### config.mk
export PLATFORM = asap7
export DESIGN_NAME = abr_arbiter
export DESIGN_NICKNAME = d
export VERILOG_FILES = /design/src/rtl/abr_pkg.sv /design/src/rtl/abr_hold_cnt.sv /design/src/rtl/abr_arbiter.sv
export SDC_FILE = /design/constraint.sdc
export NUM_CORES = 1
export LEC_CHECK = 0
export ABC_AREA = 1
export BUFFER_PORTS_ARGS = -buffer_cell BUFx2_ASAP7_75t_R
export CAP_MARGIN = 5
export CORE_AREA = 1 1 5.1 5.3
export CORNER = BC
export CTS_BUF_LIST = BUFx2_ASAP7_75t_R BUFx4_ASAP7_75t_R BUFx8_ASAP7_75t_R
export CTS_CLUSTER_DIAMETER = 30
export CTS_CLUSTER_SIZE = 30
export DETAILED_ROUTE_END_ITERATION = 8
export DIE_AREA = 0 0 6.1 6.3
export MAX_ROUTING_LAYER = M5
export PLACE_DENSITY = 0.43
export SYNTH_ARGS = -nofsm -noshare
export SYNTH_HDL_FRONTEND = slang
export SYNTH_SLANG_ARGS = --single-unit
### constraint.sdc
# times in ps, capacitances in fF
create_clock -name clk -period 176 [get_ports clk]
set_input_delay 35.2 -clock clk [delete_from_list [all_inputs] [get_ports clk]]
set_output_delay 35.2 -clock clk [all_outputs]
set_load 5 [all_outputs]
### src/rtl/abr_pkg.sv
// Shared types and constants for the two-requester round-robin arbiter.
package abr_pkg;

  typedef enum logic [1:0] {
    IDLE = 2'd0,
    GNT0 = 2'd1,
    GNT1 = 2'd2
  } abr_state_t;

  localparam int ABR_NUM_REQ      = 2;
  localparam int ABR_MAX_HOLD_DEF = 8;
  // Wide enough for any legal MAX_HOLD (2..255).
  localparam int ABR_CNT_W        = 8;

endpackage

### src/rtl/abr_hold_cnt.sv
// Saturating tenure counter: loads 1 on grant entry, clears on return to idle,
// otherwise counts grant cycles up to MAX_HOLD and holds there.
module abr_hold_cnt
  import abr_pkg::*;
#(
  parameter int unsigned MAX_HOLD = ABR_MAX_HOLD_DEF
) (
  input  logic                 clk,
  input  logic                 rst_n,
  input  logic                 load,
  input  logic                 clr,
  output logic [ABR_CNT_W-1:0] cnt
);

  localparam logic [ABR_CNT_W-1:0] HOLD_LIM = ABR_CNT_W'(MAX_HOLD);

  always_ff @(posedge clk or negedge rst_n) begin
    if (!rst_n) begin
      cnt <= '0;
    end else if (load) begin
      cnt <= ABR_CNT_W'(1);
    end else if (clr) begin
      cnt <= '0;
    end else if (cnt != HOLD_LIM) begin
      cnt <= cnt + 1'b1;
    end
  end

endmodule

### src/rtl/abr_arbiter.sv
// Two-requester round-robin arbiter with registered one-hot grant.
// Optional tenure timeout is compiled in with `define ABR_TIMEOUT_EN.
module abr_arbiter
  import abr_pkg::*;
#(
  parameter int unsigned MAX_HOLD = ABR_MAX_HOLD_DEF
) (
  input  logic                   clk,
  input  logic                   rst_n,
  input  logic [ABR_NUM_REQ-1:0] request,
  output logic [ABR_NUM_REQ-1:0] grant,
  output logic                   busy
);

  abr_state_t state, state_nxt;
  logic       last_gnt, last_gnt_nxt;
  logic       timeout;

  always_ff @(posedge clk or negedge rst_n) begin
    if (!rst_n) begin
      state    <= IDLE;
      last_gnt <= 1'b1;
    end else begin
      state    <= state_nxt;
      last_gnt <= last_gnt_nxt;
    end
  end

  always_comb begin
    state_nxt = state;
    case (state)
      IDLE: begin
        if (request == 2'b11)   state_nxt = last_gnt ? GNT0 : GNT1;
        else if (request[0])    state_nxt = GNT0;
        else if (request[1])    state_nxt = GNT1;
      end
      GNT0: begin
        if (!request[0])                state_nxt = request[1] ? GNT1 : IDLE;
        else if (timeout && request[1]) state_nxt = GNT1;
      end
      GNT1: begin
        if (!request[1])                state_nxt = request[0] ? GNT0 : IDLE;
        else if (timeout && request[0]) state_nxt = GNT0;
      end
      default: state_nxt = IDLE;
    endcase
  end

  // Pointer remembers the most recent owner so the other side wins the next tie.
  always_comb begin
    last_gnt_nxt = last_gnt;
    if (state_nxt == GNT0)      last_gnt_nxt = 1'b0;
    else if (state_nxt == GNT1) last_gnt_nxt = 1'b1;
  end

`ifdef ABR_TIMEOUT_EN
  logic [ABR_CNT_W-1:0] hold_cnt;
  logic                 tenure_start;
  logic                 tenure_end;

  assign tenure_start = (state_nxt != IDLE) && (state_nxt != state);
  assign tenure_end   = (state_nxt == IDLE);

  abr_hold_cnt #(
    .MAX_HOLD (MAX_HOLD)
  ) u_hold_cnt (
    .clk   (clk),
    .rst_n (rst_n),
    .load  (tenure_start),
    .clr   (tenure_end),
    .cnt   (hold_cnt)
  );

  assign timeout = (hold_cnt == ABR_CNT_W'(MAX_HOLD));
`else
  logic unused_max_hold;
  assign unused_max_hold = ^MAX_HOLD;
  assign timeout         = 1'b0;
`endif

  // Outputs decode straight from the state register, so reset clears them at once.
  always_comb begin
    grant = '0;
    case (state)
      GNT0:    grant = 2'b01;
      GNT1:    grant = 2'b10;
      default: grant = '0;
    endcase
  end

  assign busy = (state != IDLE);

endmodule

==> results.tsv, run 1 <==
metric	value	unit
site row count	15	
first-pass GRT wire length	88	µm
worst-case clock buffer depth	2	
DRT antenna net count	0	
Final nets	42	
Final Slew Violations	0	
Most used DFF post-synth	DFFASRHQNx1	
outcome	complete, no violations	
Initial DRC Count	0	
CTS sink count	3	
Crit Path Category	reg2out	
vias per std cell	3.672	
DRT Pass-1 Iters	1	
Clock Latency Late Sink	25	ps
All-Layer GR Usage	2.578	%
Post-CTS Setup Inserts	0	
FILL cells	84	
post-cts sizing count	0	
final worst slack	4.126	ps
PD cells	49500	nW/µm²
setup violators final	0	
setup_tns	0	ps
RD Place Congestion	0.4724	
#FFs+latches synth	3	
Final Power	0.2512	mW
Max Fclk	5.818	GHz
CTS buffer count	3	
Critical Path Fanout Max	4	
CP endpoint kind	primary output	
routed vias	246	
ANT cells	0	
RSZ-0062 raised after global routing	false	
IO Port Bufs	6	
Die H	6.300	µm
slew margin rel.	84.70	%
Die X	6.100	µm
hpwl dp	44.10	µm
Initial Util	20.44	%
Avg Inst Size Synth	0.1397	µm²
TritonCTS clock tree	built	
Routed Wire Length	52	µm
HP Class	in2async	
sequential area share after synthesis	33.91	%
main area contributors after synthesis	DFFASRHQNx1 34%, NAND2x2 8.7%, NAND2x1 7.8%, NOR2x1 5.2%, XOR2x1 5.2%	
Max VDD drop	9.143	mV
Ports	7	
leakage power	2.284	nW
Hold Fails Final Rpt	0	
worst slew pin tran	48.96	ps
cells after synthesis	24	
synth unique cells	17	
H-tree depth	1	
fin crit period	171.9	ps
setup slack at placement	29.14	ps
post-synth top area cell	DFFASRHQNx1	
commonest cells in the netlist	3 x DFFASRHQNx1, 3 x NAND2x1, 2 x INVx1, 2 x NAND2x2, 2 x NOR2x1	
Residual DRC	0	
CP required	141	ps
share of cells above drive strength 1	51.35	%
GRT Residual Overflow	0	
Mapped Area	3.353	µm²
CTS root buf	BUFx2	
clock-pin slew on the worst setup and hold paths	7	ps
Final period util	97.66	%
Yosys top cell area share	33.91	%
clock skew	0.8910	ps
synth warn	1	
CP Launch Type	flop	
Core Footprint	16.40	µm²
largest net degree at the start of global routing	8	
data arrival time of the critical path	137	ps
vias in the first global route	217	
Max-Cap Viols	0	
Layout area overhead	51.32	%
asr flop ratio synth	100.0	%
Post-CTS Hold Buffers	0	
Wirelength per Cell	0.7761	µm
die area	38.43	µm²
[critical path: stages, from the launching register on]
cell and delay (ps):
DFFASRHQNx1 58, INVx1 18, AND2x2 16, BUFx2 19
[routing by layer]
layer	wire [µm]	share of wire (%)	global-route usage, %
M3	25	48	3.255
M6	0	0	-
M4	4	7.7	1.606
M2	17	33	3.176
M7	0	0	-
M5	5	9.6	1.959
[worst paths after layout]
kind / depth (start not counted) / slack, ps / end / start
setup / recovery: 3 / 4 / grant[0] / state[0]
hold / removal: 1 / 4 / state[0] / rst_n
setup reg to reg: 4 / 36 / last_gnt / state[1]
hold reg to reg: 3 / 52 / last_gnt / last_gnt
max in group asynchronous: 1 / 154 / last_gnt / rst_n
min in group clk: 4 / 33 / last_gnt / request[1]
[power by group]
group,internal (mW),switching [mW]
sequential,0.0439,0.0207
combinational,0.0638,0.0807
clock,0.0296,0.0124
[sequential cells by signal, summed over array words and instances, names as in the netlist]
name      count
state         2
last_gnt      1
[kinds of logic after synthesis]
| logic type | Yosys count | synth area share [%] |
|---|---|---|
| AOI/OAI and AO/OA | 5 | 17.39 |
| xor gates and xnor gates | 1 | 5.217 |
| buffers and inverters | 4 | 8.696 |
| DFF | 3 | 33.91 |
| other | 1 | 1.304 |
| and+or+nand+nor | 10 | 33.48 |
[layout make-up]
type,instances,area [µm²],area share [%]
Clock buffer,4,0.2916,5.747
Inverter,3,0.1458,2.874
Multi-Input combinational cell,16,1.881,37.07
Sequential cell,3,1.137,22.41
Tap cell,30,0.8748,17.24
Tie cell,3,0.1312,2.586
Timing Repair Buffer,8,0.6124,12.07
[cells in the final DEF (no fill, tap or decap), types with 2 or more instances in the layout]
cell / instances
BUFx2: 10
NAND2x1: 3
DFFASRHQNx1: 3
TIEHIx1: 3
INVx1: 2
NOR2x1: 2
NAND2x2: 2
BUFx3: 2
[stage by stage]
step	hold WS, ps	cells	cell area, µm²	utilization, %
after global routing	3.152	67	5.074	30.93
after floorplan	9.408	26	3.441	-
after detailed placement	30.56	61	4.607	28.09
after global placement	30.35	61	4.607	28.09
final	3.730	67	5.074	30.93
after CTS	3.432	65	4.899	29.87
Note: power is estimated with default switching activity, not from simulation.
==> inputs of run 2 (changes only) <==
Settings changed: ABC_AREA 1 to default, CELL_PAD_IN_SITES_DETAIL_PLACEMENT from default to 1, CELL_PAD_IN_SITES_GLOBAL_PLACEMENT from default to 1, PLACE_DENSITY 0.43 to 0.44.
==> results.tsv, run 2 <==
metric	value	unit	change
CTS sink count	3		unchanged
Final Slew Violations	0		unchanged
setup_tns	0	ps	unchanged
clock skew	0.8090	ps	-0.08193 ps
site row count	15		unchanged
HP Class	in2async		
RD Place Congestion	0.4813		+1.9%
hpwl dp	41.80	µm	-5.2%
worst-case clock buffer depth	2		unchanged
main area contributors after synthesis	DFFASRHQNx1 45%, AND2x2 7.0%, AOI21x1 4.7%, OA211x2 4.7%, OR2x4 4.7%		
Final nets	36		-14%
Most used DFF post-synth	DFFASRHQNx1		
DRT antenna net count	0		unchanged
most common cell after layout, fill and taps aside	BUFx2		
Avg Inst Size Synth	0.1320	µm²	-5.5%
Ports	7		unchanged
leakage power	1.856	nW	-19%
Final period util	91.92	%	-5.7 points
placed cell area	3.907	µm²	-15%
cells after synthesis	19		-21%
#FFs+latches synth	3		unchanged
post-cts sizing count	0		unchanged
Post-CTS Setup Inserts	0		unchanged
first-pass GRT wire length	79	µm	-10%
Max-Cap Viols	0		unchanged
CP Launch Type	flop		
vias in the first global route	207		-4.6%
H-tree depth	1		unchanged
largest register by flop count	state		
Clock Latency Late Sink	25	ps	about the same
Reg2Reg Setup Slack	55	ps	+20 ps
DRT Pass-1 Iters	1		unchanged
slew margin rel.	86.83	%	+2.1 points
ANT cells	0		unchanged
Max Fclk	6.181	GHz	+6.2%
synth unique cells	15		-2
most common cell in the netlist	DFFASRHQNx1		
CTS buffer count	3		unchanged
clock-pin slew on the worst setup and hold paths	7	ps	about the same
max reg flops	2		unchanged
outcome	complete, no violations		
setup violators final	0		unchanged
Mapped Area	2.508	µm²	-25%
Initial DRC Count	0		unchanged
Residual DRC	0		unchanged
M2 WL	14	µm	-18%
PD cells	31340	nW/µm²	-37%
die area	38.43	µm²	unchanged
Core Footprint	16.40	µm²	unchanged
reg-to-reg startpoint	state[1]		
commonest cells in the netlist	3 x DFFASRHQNx1, 2 x AND2x2, 2 x INVx1		
FILL cells	102		+21%
Yosys top cell area share	45.35	%	+11 points
Layout area overhead	67.43	%	
data arrival time of the critical path	127	ps	-10 ps
share of cells above drive strength 1	58.06	%	+6.7 points
synth warn	1		unchanged
Initial Util	15.29	%	-5.2 points
routed vias	193		-22%
CP required	141	ps	about the same
asr flop ratio synth	100.0	%	unchanged
All-Layer GR Usage	2.430	%	-0.15 points
Die H	6.300	µm	unchanged
fin crit period	161.8	ps	-10.09 ps
worst reg2reg path depth	3		-1
CTS root buf	BUFx2		
sequential area share after synthesis	45.35	%	+11 points
M4 Routed Length	5	µm	+25%
RSZ-0062 raised after global routing	false		
Hold Fails Final Rpt	0		unchanged
Post-CTS Hold Buffers	0		unchanged
reg-to-reg endpoint	state[1]		
routed length on M3	20	µm	-20%
GRT Residual Overflow	0		unchanged
worst slew pin tran	42.16	ps	-6.808 ps
design area	4.199	µm²	-17%
Die X	6.100	µm	unchanged
TritonCTS clock tree	built		
biggest regs	state: 2 flops, last_gnt: 1 flops		
most frequent cells in the layout	10 x BUFx2, 3 x DFFASRHQNx1, 3 x TIEHIx1		
largest net degree at the start of global routing	7		-1
Max VDD drop	3.433	mV	-62%
Critical Path Fanout Max	6		+2
IO Port Bufs	6		unchanged
CP endpoint kind	primary output		
Crit Path Category	reg2out		
Wirelength per Cell	0.7705	µm	-0.73%
vias per std cell	3.164		-14%
Routed Wire Length	47	µm	-9.6%
post-synth top area cell	DFFASRHQNx1		
==> run 2: worst max-delay path by stage <==
stage,from,endpoint,cells past startpoint
floorplan,state[1],grant[1],2
global placement,state[0],grant[0],3
detailed placement,state[0],grant[0],3
CTS,state[0],grant[0],3
global route,state[0],grant[0],3
finish,state[0],grant[0],3
==> run 2: worst max-delay path: stages (launching register included) <==
cell and delay, ps:
DFFASRHQNx1 52, INVx1 14, AND2x2 15, BUFx2 19
==> run 2: per-stage QoR <==
step	power (mW)	util, %	cells	hold WS, ps	worst slack [ps]
after global routing	0.1372	25.60	61	2.246	7.537
after global placement	0.08997	23.82	57	31.20	40.99
after detailed placement	0.08962	23.82	57	31.15	40.67
final	0.1316	25.60	61	3.332	14.22
after CTS	0.1333	25.60	61	3.010	12.69
after floorplan	0.07819	-	21	9.408	56.94
==> run 2: logic make-up after synthesis <==
group | share of synthesized area (%)
buffers and inverters | 6.395
other | 1.744
flip-flops | 45.35
AND/OR/NAND/NOR | 29.65
AO/OA/AOI/OAI | 16.86
==> run 2: final cells by class <==
type	count	area [µm²]	share of cell area (%)
multi-input cells	12	1.166	27.78
flip-flops and latches	3	1.137	27.08
repair buffers	6	0.4374	10.42
inverters	3	0.1604	3.819
clock buffers	4	0.2916	6.944
well taps	30	0.8748	20.83
tie cells	3	0.1312	3.125
==> run 2: routing by layer <==
metal	track usage, %	share of wire (%)	vias up
M4	1.147	11	6
M1	-	-	80
M2	2.575	30	95
M3	3.173	43	12
M5	2.503	13	0
M7	-	0	-
M6	-	0	0
==> run 2: power breakdown <==
group	switching, mW	leakage, nW	internal (mW)
Sequential	0.00923	0.347	0.0312
Combinational	0.0236	1.33	0.0248
Clock	0.0131	0.174	0.0296
Total	0.0460	1.86	0.0856
